==> src/rtl/stride_scatter.sv <==
// Serial-in scatter loader: input bit k lands at out_word[k*STRIDE] and every
// other position is tied to FILL. The full word is offered on a valid/ready output.
module stride_scatter #(
    parameter int unsigned LEN    = 8,
    parameter int unsigned STRIDE = 2,
    parameter logic        FILL   = 1'b0,
    localparam int unsigned N     = LEN / STRIDE,
    localparam int unsigned CW    = ($clog2(N + 1) > 1) ? $clog2(N + 1) : 1
) (
    input  logic           clk,
    input  logic           rst,
    input  logic           clear,
    input  logic           in_valid,
    output logic           in_ready,
    input  logic           in_bit,
    output logic           out_valid,
    input  logic           out_ready,
    output logic [LEN-1:0] out_word,
    output logic [CW-1:0]  bit_count
);

    typedef enum logic {COLLECT, FULL} state_t;

    state_t         state;
    logic [N-1:0]   stride_bits;

    // Collect N bits, hold the word until it is consumed; clear acts like reset.
    always_ff @(posedge clk) begin
        if (rst || clear) begin
            state       <= COLLECT;
            in_ready    <= 1'b1;
            out_valid   <= 1'b0;
            bit_count   <= '0;
            stride_bits <= '0;
        end else begin
            case (state)
                COLLECT: begin
                    if (in_valid) begin
                        for (int k = 0; k < N; k++) begin
                            if (bit_count == CW'(k)) begin
                                stride_bits[k] <= in_bit;
                            end
                        end
                        bit_count <= bit_count + CW'(1);
                        if (bit_count == CW'(N - 1)) begin
                            state     <= FULL;
                            in_ready  <= 1'b0;
                            out_valid <= 1'b1;
                        end
                    end
                end
                FULL: begin
                    if (out_ready) begin
                        state       <= COLLECT;
                        in_ready    <= 1'b1;
                        out_valid   <= 1'b0;
                        bit_count   <= '0;
                        stride_bits <= '0;
                    end
                end
                default: begin
                    state       <= COLLECT;
                    in_ready    <= 1'b1;
                    out_valid   <= 1'b0;
                    bit_count   <= '0;
                    stride_bits <= '0;
                end
            endcase
        end
    end

    // Gap positions are constants, so only the stride positions carry flops.
    for (genvar i = 0; i < LEN; i++) begin : g_word
        if ((i % STRIDE) == 0) begin : g_stride
            assign out_word[i] = stride_bits[i / STRIDE];
        end else begin : g_gap
            assign out_word[i] = FILL;
        end
    end

endmodule

==> config.mk <==
export PLATFORM = asap7
export DESIGN_NAME = stride_scatter
export DESIGN_NICKNAME = d
export VERILOG_FILES = /design/src/rtl/stride_scatter.sv
export SDC_FILE = /design/constraint.sdc
export NUM_CORES = 1
export LEC_CHECK = 0
export ABC_AREA = 1
export BUFFER_PORTS_ARGS = -buffer_cell BUFx2_ASAP7_75t_R
export CAP_MARGIN = 20
export CORE_UTILIZATION = 55
export CORNER = WC
export CTS_BUF_LIST = BUFx8_ASAP7_75t_R BUFx16f_ASAP7_75t_R
export CTS_CLUSTER_DIAMETER = 20
export DETAILED_ROUTE_END_ITERATION = 6
export PLACE_DENSITY = 0.83
export SLEW_MARGIN = 10
export SYNTH_ARGS = -nofsm -noshare
export SYNTH_HDL_FRONTEND = slang
export SYNTH_SLANG_ARGS = --single-unit
==> constraint.sdc <==
# times in ps, capacitances in fF
create_clock -name clk -period 600 [get_ports clk]
set_clock_uncertainty 5 [all_clocks]
set_input_delay 60 -clock clk [delete_from_list [all_inputs] [get_ports clk]]
set_output_delay 60 -clock clk [all_outputs]
set_load 5 [all_outputs]
Word level (Yosys, flattened, before mapping)
Cells that the tools add are included.
{"block": "totals", "register_bits": 10, "in_bits": 6, "out_inout_bits": 13, "word_cells": 48}
{"block": "classes", "addsub": 1, "n_eq_ne": 9, "muxes": 22, "bitwise_logic": 1, "n_reduce_logical": 7}
{"operator": "2-to-1 mux 1 bit", "count": 13}
{"operator": "inequality test 2 bit, second input constant", "count": 6}
{"operator": "AND reduction 3 bit", "count": 4}
{"operator": "2-to-1 mux 4 bit", "count": 2}
{"operator": "one-hot mux 4 bit (2 select lines)", "count": 1}
{"operator": "== test 3 x 2 -> 1 bit, second input constant", "count": 2}
{"operator": "2-to-1 mux 3 bit", "count": 2}
{"operator": "one-hot mux 1 bit (2 select lines)", "count": 3}
{"operator": "one-hot mux 3 bit (2 select lines)", "count": 1}
{"operator": "adder 3 x 1 -> 3 bit, second input constant", "count": 1}
{"operator": "== test 3 x 1 -> 1 bit, second input constant", "count": 1}
{"operator": "zero test 3 bit", "count": 1}
{"operator": "AND reduction 2 bit", "count": 1}
{"operator": "logical OR 1 bit", "count": 1}
{"operator": "NOT 1 bit", "count": 1}

Depth between registers and ports, before layout
Gate-level depths: netlist (run 1).
{"block": "depth", "word_depth": 4, "mapped_depth": 6, "ltp_nobuf": 6}

Least setup slack after synthesis (run 1)
Ideal clock, no wire load.
{"block": "synth_path", "kind": "reg-to-reg", "start": "register bit_count[2]", "end": "register stride_bits[1]", "setup_time_ps": 30.0, "arrival_ps": 261.6, "required_ps": 565.0, "slack_ps": 303.4, "path_stages_with_launch": 7, "n_path_buf": 0, "synth_period_minus_slack_ps": 296.6, "cell_sequence": "DFFHQNx1 -> INVx4 -> NOR2x2 -> INVx1 -> NOR2x1 -> NAND2x1 -> AOI21x1"}
{"block": "synth_between", "elab_chain_len": 3}
{"item": "start, declared", "line": "19", "text": "output logic [CW-1:0] bit_count"}
{"item": "start signal, assigned", "line": "44", "text": "bit_count <= bit_count + CW'(1);"}
{"item": "== test 3 x 1 -> 1 bit", "line": "40", "text": "if (bit_count == CW'(k)) begin"}
{"item": "inequality test 2 bit (no line)"}
{"item": "AND reduction 3 bit (no line)"}
{"item": "end signal, assigned by index", "line": "41", "text": "stride_bits[k] <= in_bit;"}
{"item": "end, declared", "line": "25", "text": "logic [N-1:0] stride_bits;"}
Every way passes these cells.
A chain may end at the register's enable or synchronous reset.

Final worst setup path (run 1)
{"block": "layout_path", "start": "register bit_count[0]", "end": "output bit_count[0]"}
No word-level cell between the ends.

==> results of run 1 <==
[metrics by stage]
step,hold slack [ps],instance area (um^2),std cells,worst slack (ps),utilization
floorplan,68.1,9.19,75,303,-
global placement,71.7,10.6,112,288,0.701
detailed placement,73.5,10.6,112,283,0.701
CTS,36.3,11.1,115,272,0.736
global route,42.0,11.1,115,267,0.736
finish,37.6,11.1,115,273,0.736
[report_power, final]
part           switching [mW]  internal (mW)
Clock                 0.00531         0.0132
Combinational         0.00371        0.00151
Sequential           0.000274         0.0160
Total                 0.00930         0.0307
[sequential cells by signal, summed over array words and instances, names as in the netlist]
register	cells
bit_count	3
in_ready	1
out_valid	1
state	1
stride_bits	4
[cells in the final DEF (no fill, tap or decap), drive strengths merged]
| cell | netlist | routed |
|---|---|---|
| BUF | 5 | 17 |
| INV | 15 | 15 |
| NAND2 | 11 | 11 |
| DFFHQN | 10 | 10 |
| NOR2 | 8 | 8 |
| OAI21 | 4 | 4 |
| AOI21 | 4 | 4 |
| TIELO | 1 | 4 |
| NAND3 | 4 | 4 |
| NOR3 | 3 | 3 |
| AND2 | 2 | 2 |
| AO21 | 2 | 2 |
| AOI22 | 1 | 1 |
| OR3 | 1 | 1 |
| AND3 | 1 | 1 |
[worst min-delay path by stage]
stage / endpoint / slack, ps / depth (start not counted)
4_1_cts: state / 36 / 3
6_report: state / 38 / 3
3_3_place_gp: out_valid / 72 / 1
5_1_grt: state / 42 / 3
2_1_floorplan: state / 68 / 2
3_5_place_dp: out_valid / 74 / 1
[cell usage after synthesis (3+ instances only)]
library cell	number
INVx1	12
DFFHQNx1	10
NAND2x1	9
NOR2x2	5
AOI21x1	4
BUFx2	4
OAI21x1	4
NAND3x1	3
NOR2x1	3
NOR3x1	3
[cells by family (layout without fill, tap and decap cells)]
| logic type | Yosys count | after routing |
|---|---|---|
| buffers and inverters | 20 | 32 |
| other | 1 | 4 |
| AOI/OAI and AO/OA | 11 | 11 |
| DFF | 10 | 10 |
| and+or+nand+nor | 30 | 30 |
[routing by layer]
layer,share of wire,track usage,up-vias
M1,-,-,241
M2,0.35,0.0916,299
M3,0.47,0.0969,26
M4,0.082,0.0227,17
M5,0.097,0.0380,0
M6,0,0,0
M7,0,0,-
[worst max-delay path, cell delays in order, from the launching register on]
cell	delay (ps)
DFFHQNx1	114
INVx1	37
BUFx2	51
[area by class of cell]
cell class,instances,area [um^2]
Sequential cell,10,2.92
Tie cell,4,0.175
Inverter,15,0.729
Tap cell,28,0.816
Multi-Input combinational cell,41,4.93
Clock buffer,3,0.525
Timing Repair Buffer,14,1.02
Fill cell,85,3.99
==> metrics.md, run 1 <==
| Metric | Value |
|---|---|
| Status | finished clean |
| Post-route ant nets | 0 |
| ANT cells | 0 |
| Initial core utilization | 0.599 |
| Area leader, netlist | DFFHQNx1 |
| Final Wtd Congestion | 0.501 |
| Pwr/cell area | 3610 nW/um^2 |
| Critical path class | flop to output port |
| Worst path required time | 535 ps |
| Die Y | 6.06 um |
| CP endpoint kind | output port |
| Vias | 583 |
| Clock Pin Slew Worst Setup and Hold Paths | 16 ps |
| # DRC | 0 |
| H-tree depth | 1 |
| WL final | ~130 um |
| Post-synthesis simple-gate area fraction | 0.406 |
| Worst Reg-to-Reg Cells | 5 |
| Post-synth top flop | DFFHQNx1 |
| R2R setup slack | between 200 and 300 ps |
| Period utilization | 0.545 |
| Worst hold-check path type | input pin to flop |
| Largest family of logic cells by synthesized area | simple AND/OR/NAND/NOR gates |
| Worst-margin pin slew | 102 ps |
| Port bufs | 14 |
| End point of the critical path | bit_count[0] |
| DRT M2 WL | 47 um |
| # IOs | 19 |
| RSZ-0062 raised after global routing | no |
| Drt pass-1 iters | 2 |
| DIE AREA | 36.7 um^2 |
| R2R Path Start | state |
| Worst hold path startpoint | out_ready |
| Seq/Total Area, Yosys | 0.322 |
| Total GRT Usage | 0.0504 |
| Yosys warns | 1 |
| CP startpoint kind | flop |
| Post-synth top area share | 0.322 |
| Max Fclk | 3060 MHz |
| Clk root buf | BUFx8 |
| Maximum clock insertion buffer count | 2 |
| Routed length per placed instance | 1.17 um |
| Final #Nets | 95 |
| Synthesized flop and latch total | 10 |
| First-pass GRT wire length | 224 um |
| Mean Syn Cell Area | 0.126 um^2 |
| Yosys cell types | 21 |
| Area grow syn2layout | 22.7% |
| Skew-Pair Late Insertion Delay | between 50 and 60 ps |
| Syn Inst Count | 72 |
| Vias per Instance | 5.07 |
| Gr ovfl total | 0 |
| Compound-Gate Fraction of Synth Area | 0.138 |
| Num CTS Buffers | 3 |
| WL M4 | 11 um |
| Post-CTS Setup Inserts | 0 |
| Vias in the first global route | 608 |
| Hold Buf Count CTS | 0 |
| Post-synthesis adder-cell area fraction | 0 |
| Cell Area, Synth | about 9.1 um^2 |
| Static Leak | 132 nW |
| Relative slew slack | 0.682 |
| DRT iter0 DRCs | 5 |
| Core area | 15.1 um^2 |
| Setup Viol. Count Final | 0 |
| Die X | about 6.1 um |
| Clock period minus worst slack | 327 ps |
| Row cnt | 14 |
| Synth area leaders | DFFHQNx1 32%, NAND2x1 8.7%, NOR2x2 8.1% |
| Sink Count | 10 |
| Max-Cap Viols | 0 |
| Largest net degree at the start of global routing | 8 |
| Crit path from | bit_count[0] |
| FFs w/ async S/R, synth | 0 |
| R2R Path End | stride_bits[3] |
| Resized Gates After CTS | 0 |
| HPWL after DPL | roughly 120 um |
| Total power | between 0.04 and 0.05 mW |
| Setup TNS | 0 ps |
| Final hold vios | 0 |
| Share of layout cells above drive strength 1 | 0.345 |
| M3 Routed Length | around 63 um |
| CP max FO | 6 |
| CTS tree | built |
| Worst Path Arrival | between 200 and 300 ps |
| Final Slew Violations | 0 |
| Maximum VDD drop | 1.33 mV |
| Post-synthesis xor/xnor area fraction | 0 |
(Power assumes the default switching activity.)
==> run 2: changes to the inputs <==
CORE_UTILIZATION = 46   (was 55)
PLACE_DENSITY = 0.75   (was 0.83)
clock period = 270 ps   (was 600 ps; I/O delays follow)
==> run 2 against run 1 <==
The run now ends with setup timing unresolved. Utilization is 5.3 points lower. Die area increased by 13%. Routed wire length up 19%. Design area increased by 16%. Sequential share of layout area down 3.6 points. Worst hold slack worse by 34 ps. Sequential power is 120% higher. Worst setup slack got worse by 280 ps. Critical path type is now flop to flop. Highest routed layer unchanged.
==> metrics.md, run 2 (same netlist as run 1, synthesis figures left out) <==
| Metric | Value |
|---|---|
| Status | complete, but fails checks |
| Failing checks | setup timing |
| Maximum clock insertion buffer count | 2 |
| M3 Routed Length | approximately 76 um |
| CP max FO | 5 |
| Largest net degree at the start of global routing | 7 |
| DRT iter0 DRCs | 5 |
| Share of layout cells above drive strength 1 | 0.495 |
| Reg with most FFs | stride_bits |
| Clock Pin Slew Worst Setup and Hold Paths | 17 ps |
| Die X | 6.44 um |
| HPWL after DPL | about 120 um |
| Gr ovfl total | 0 |
| WL M4 | 12 um |
| Routed length per placed instance | ~1.2 um |
| Final Wtd Congestion | 0.479 |
| Clock period minus worst slack | between 200 and 300 ps |
| Initial core utilization | 0.479 |
| Total GRT Usage | 0.0515 |
| CP startpoint kind | flop |
| Post-route ant nets | 0 |
| WL final | 160 um |
| CP endpoint kind | flop |
| Worst path required time | 307 ps |
| Max reg flops | 4 |
| Port bufs | 14 |
| Area grow syn2layout | 42.4% |
| Critical path class | flop to flop |
| Final #Nets | 108 |
| Final hold vios | 0 |
| Row cnt | 16 |
| Core area | 18.9 um^2 |
| Worst-margin pin slew | 67.8 ps |
| RSZ-0062 raised after global routing | yes |
| GR peak layer | M2 |
| Period utilization | 1.02 |
| Relative slew slack | 0.788 |
| First-pass GRT wire length | about 270 um |
| Hold Buf Count CTS | 0 |
| Worst path slowest cell | DFFHQNx1 |
| Worst hold-check path type | input pin to flop |
| Sink Count | 10 |
| # DRC | 0 |
| Vias | approximately 640 |
| Vias per Instance | 4.80 |
| Crit path largest cell delay | 97 ps |
| Most frequent cells in the layout | 19 x BUFx2, 10 x DFFHQNx1, 9 x NAND2x1, 8 x INVx1 |
| Grt M4 use | 0.0273 |
| CTS tree | built |
| Pre-CTS setup slack | -9.20 ps |
| Maximum VDD drop | 2.52 mV |
| Clk root buf | BUFx8 |
| Worst path cell trace | BUFx6f > INVx2 > NAND2x1 > AO21x1 > AND3x1 |
| Total power | 0.103 mW |
| Drt pass-1 iters | 2 |
| Setup Viol. Count Final | 6 |
| Static Leak | 171 nW |
| Hold Slack | between 3 and 4 ps |
| H-tree depth | 1 |
| ANT cells | 0 |
| Top Registers | stride_bits: 4 flops, bit_count: 3 flops |
| Num CTS Buffers | 3 |
| Worst Path Arrival | 313 ps |
| Worst Setup Slack, final | -6.22 ps |
| GR Layer Usage M2 | 0.0974 |
| Vias in the first global route | 671 |
| Max-Cap Viols | 0 |
| # IOs | 19 |
| Final Slew Violations | 0 |
| DIE AREA | 41.4 um^2 |
| Most common cell after layout, fill and taps aside | BUFx2 |
| Global-route M3 utilization | 0.0965 |
| Die Y | between 6 and 7 um |
| Max Fclk | roughly 3600 MHz |
| Pwr/cell area | 8000 nW/um^2 |
| Skew-Pair Late Insertion Delay | 60 ps |
| DRT M2 WL | roughly 59 um |
[run 2: changes by cell type in the layout (fill, tap and decap cells not counted), moves of 3 or more]
| cell | delta |
|---|---|
| INVx1 | -4 |
| INVx2 | +4 |
| BUFx6f | +3 |
| BUFx3 | +5 |
| BUFx2 | +5 |
[run 2: worst paths after layout]
check / start / slack [ps] / cells after the start / to
max: state / -6 / 5 / bit_count[0]
min: out_ready / 4 / 3 / state
max reg2reg: state / -6 / 5 / bit_count[0]
min reg2reg: out_valid / 73 / 1 / out_valid
[run 2: metal layers]
layer / vias to the layer above / part of all wire
M6: 0 / 0
M5: 0 / 0.069
M1: 267 / -
M7: - / 0
M4: 17 / 0.075
M3: 33 / 0.48
M2: 322 / 0.37
[run 2: cell type report]
class                   count  area [um^2]
flip-flops and latches     10         2.92
tie cells                   4        0.175
well taps                  32        0.933
fillers                   113         6.01
multi-input cells          41         5.12
repair buffers             27         2.26
clock buffers               4        0.700
inverters                  15        0.787
[run 2: what timing repair did]
action,in CTS,in global routing
setup endpoints to repair,8,11
setup buffers,2,3
pin swaps,1,4
resized for setup,4,4
[run 2: metrics by stage]
| stage | std cells | setup TNS (ps) | area (um^2) | utilization |
|---|---|---|---|---|
| after global routing | 133 | -70.2 | 12.9 | 0.682 |
| final | 133 | -17.4 | 12.9 | 0.682 |
| after CTS | 130 | -7.63 | 12.4 | 0.658 |
| after detailed placement | 124 | -35.4 | 11.5 | 0.606 |
| after global placement | 124 | -9.95 | 11.5 | 0.606 |
| after floorplan | 75 | -29.0 | 9.21 | - |
[run 2: worst max-delay path, delay by kind of cell (launching register included)]
kind | cells | cell delay (ps)
flip-flops | 1 | 97
buffers and inverters | 2 | 56
AO/OA/AOI/OAI | 1 | 38
AND/OR/NAND/NOR | 2 | 61
[run 2: power breakdown]
part	internal (mW)	switching (mW)
logic	0.00508	0.00948
registers	0.0354	0.000234
clock network	0.0391	0.0136
total	0.0796	0.0233
==> run 3: changes to the inputs <==
ABC_CLOCK_PERIOD_IN_PS = 360   (was not set)
CORE_UTILIZATION = 55   (was 46)
PLACE_DENSITY = 0.83   (was 0.75)
clock period = 360 ps   (was 270 ps; I/O delays follow)
==> run 3 against run 2 <==
The run now ends clean. Register-to-register slack better by 52 ps. Routed wire length decreased by 13%. Largest cell class unchanged. Critical endpoint is now stride_bits[3]. Sequential cell count is the same. Clock-buffer cell count shrank 1. Critical path depth did not move. Combinational power fell by 40%.
==> metrics.md, run 3 (same netlist as run 1, synthesis figures left out) <==
| Metric | Value |
|---|---|
| Status | finished clean |
| Die X | 6.06 um |
| Most frequent cells in the layout | 14 x BUFx2, 12 x INVx1, 10 x DFFHQNx1, 9 x NAND2x1, 5 x NOR2x2 |
| Global-route M3 utilization | 0.105 |
| Final #Nets | 95 |
| Most common cell after layout, fill and taps aside | BUFx2 |
| Critical path class | flop to flop |
| Largest net degree at the start of global routing | 8 |
| Top Registers | stride_bits: 4 flops, bit_count: 3 flops |
| Crit path buffers/inverters | 0 |
| Worst-margin pin slew | 103 ps |
| DIE AREA | ~37 um^2 |
| Total power | 0.0668 mW |
| Period utilization | 0.872 |
| Worst hold-check path type | input pin to flop |
| # DRC | 0 |
| Port bufs | 14 |
| Vias | 578 |
| Worst path slowest cell | DFFHQNx1 |
| Resized Gates After CTS | 0 |
| Worst path cell trace | NAND2x2 > NOR2x2 > NAND2x2 > OAI21x1 > NOR2x2 |
| Cell Count, Final, Fillers Out | 115 |
| Grt M4 use | 0.0239 |
| Setup Viol. Count Final | 0 |
| Post-route ant nets | 0 |
| R2R Path End | stride_bits[3] |
| End point of the critical path | stride_bits[3] |
| Clk root buf | BUFx8 |
| Num CTS Buffers | 3 |
| CP Depth | 5 |
| R2R setup slack | 46 ps |
| Hold Crit Depth | 3 |
| CP endpoint kind | flop |
| Max-Cap Viols | 0 |
| Static Leak | 132 nW |
| Gr ovfl total | 0 |
| Sink Count | 10 |
| Final Slew Violations | 0 |
| Placed Area | 10.6 um^2 |
| Area grow syn2layout | 22.7% |
| Maximum VDD drop | 2.18 mV |
| Placed Cells | between 100 and 150 |
| RSZ-0062 raised after global routing | no |
| Row cnt | 14 |
| Drt pass-1 iters | 3 |
| Maximum clock insertion buffer count | 2 |
| ANT cells | 0 |
| Pwr/cell area | roughly 6000 nW/um^2 |
| WL final | 139 um |
| Core area | around 15 um^2 |
| Crit path from | state |
| Reg with most FFs | stride_bits |
| R2R Path Start | state |
| Skew-Pair Late Insertion Delay | 59 ps |
| Worst Path Arrival | 349 ps |
| Vias in the first global route | 632 |
| Final Instance Area | between 10 and 15 um^2 |
| Relative slew slack | 0.678 |
| Setup TNS | 0 ps |
| GR Layer Usage M2 | 0.102 |
| Max reg flops | 4 |
| Worst path required time | 395 ps |
| CP max FO | 6 |
| Post-CTS Setup Inserts | 0 |
| Die Y | 6.06 um |
| GR peak layer | M3 |
| First-pass GRT wire length | 244 um |
| Vias per Instance | 5.03 |
| # IOs | 19 |
| H-tree depth | 1 |
| CP delay by family, top | simple AND/OR/NAND/NOR gates |
| Worst Reg-to-Reg Cells | 5 |
| Clock Pin Slew Worst Setup and Hold Paths | 16 ps |
| Final hold vios | 0 |
| Initial core utilization | 0.599 |
| Hold Buf Count CTS | 0 |
| CP startpoint kind | flop |
| Crit path largest cell delay | 113 ps |
| Fin util | 0.736 |
| HPWL after DPL | 117 um |
| DRT iter0 DRCs | 2 |
| Share of layout cells above drive strength 1 | 0.345 |
| CTS tree | built |
| Clock period minus worst slack | 314 ps |
| Max Fclk | between 3000 and 4000 MHz |
| Routed length per placed instance | 1.21 um |
| Total GRT Usage | 0.0541 |
| Final Wtd Congestion | 0.501 |
==> run 3: cell types whose count changed in the layout (fill, tap and decap cells not counted), sizes merged <==
cell / change
BUF: -14
==> run 3: worst min path at each step <==
stage,start,to,slack [ps]
after floorplan,out_ready,state,44
after global placement,out_valid,out_valid,72
after detailed placement,out_valid,out_valid,73
after CTS,out_ready,state,12
after global routing,out_ready,state,18
final,out_ready,state,13
==> run 3: tightest hold or removal path: cells and delay by family <==
kind | cells | cell delay [ps]
buffers and inverters | 1 | 23
AND/OR/NAND/NOR | 2 | 37
==> run 3: where the power goes <==
part	switching, mW	leakage, nW	internal, mW	total [mW]
combinational	0.00623	95.8	0.00252	0.00884
sequential	0.000461	26.3	0.0266	0.0271
clock	0.00885	9.90	0.0220	0.0309
total	0.0155	132	0.0511	0.0668
==> run 3: layer usage <==
metal  part of all wire  wire, um
M5                0.079        11
M4                0.086        12
M2                 0.35        48
M6                    0         0
M7                    0         0
M3                 0.48        67
==> run 3: layout make-up <==
class / count / area (um^2)
multi-input cells: 41 / 4.93
fillers: 97 / 3.99
flip-flops and latches: 10 / 2.92
repair buffers: 14 / 1.02
well taps: 28 / 0.816
inverters: 15 / 0.729
clock buffers: 3 / 0.525
tie cells: 4 / 0.175
==> run 3: per-stage QoR <==
| step | hold WS, ps | setup slack [ps] |
|---|---|---|
| after detailed placement | 72.5 | 44.0 |
| final | 13.3 | 46.2 |
| after global placement | 71.7 | 48.0 |
| after global routing | 17.8 | 33.6 |
| after floorplan | 44.1 | 63.4 |
| after CTS | 12.0 | 45.3 |
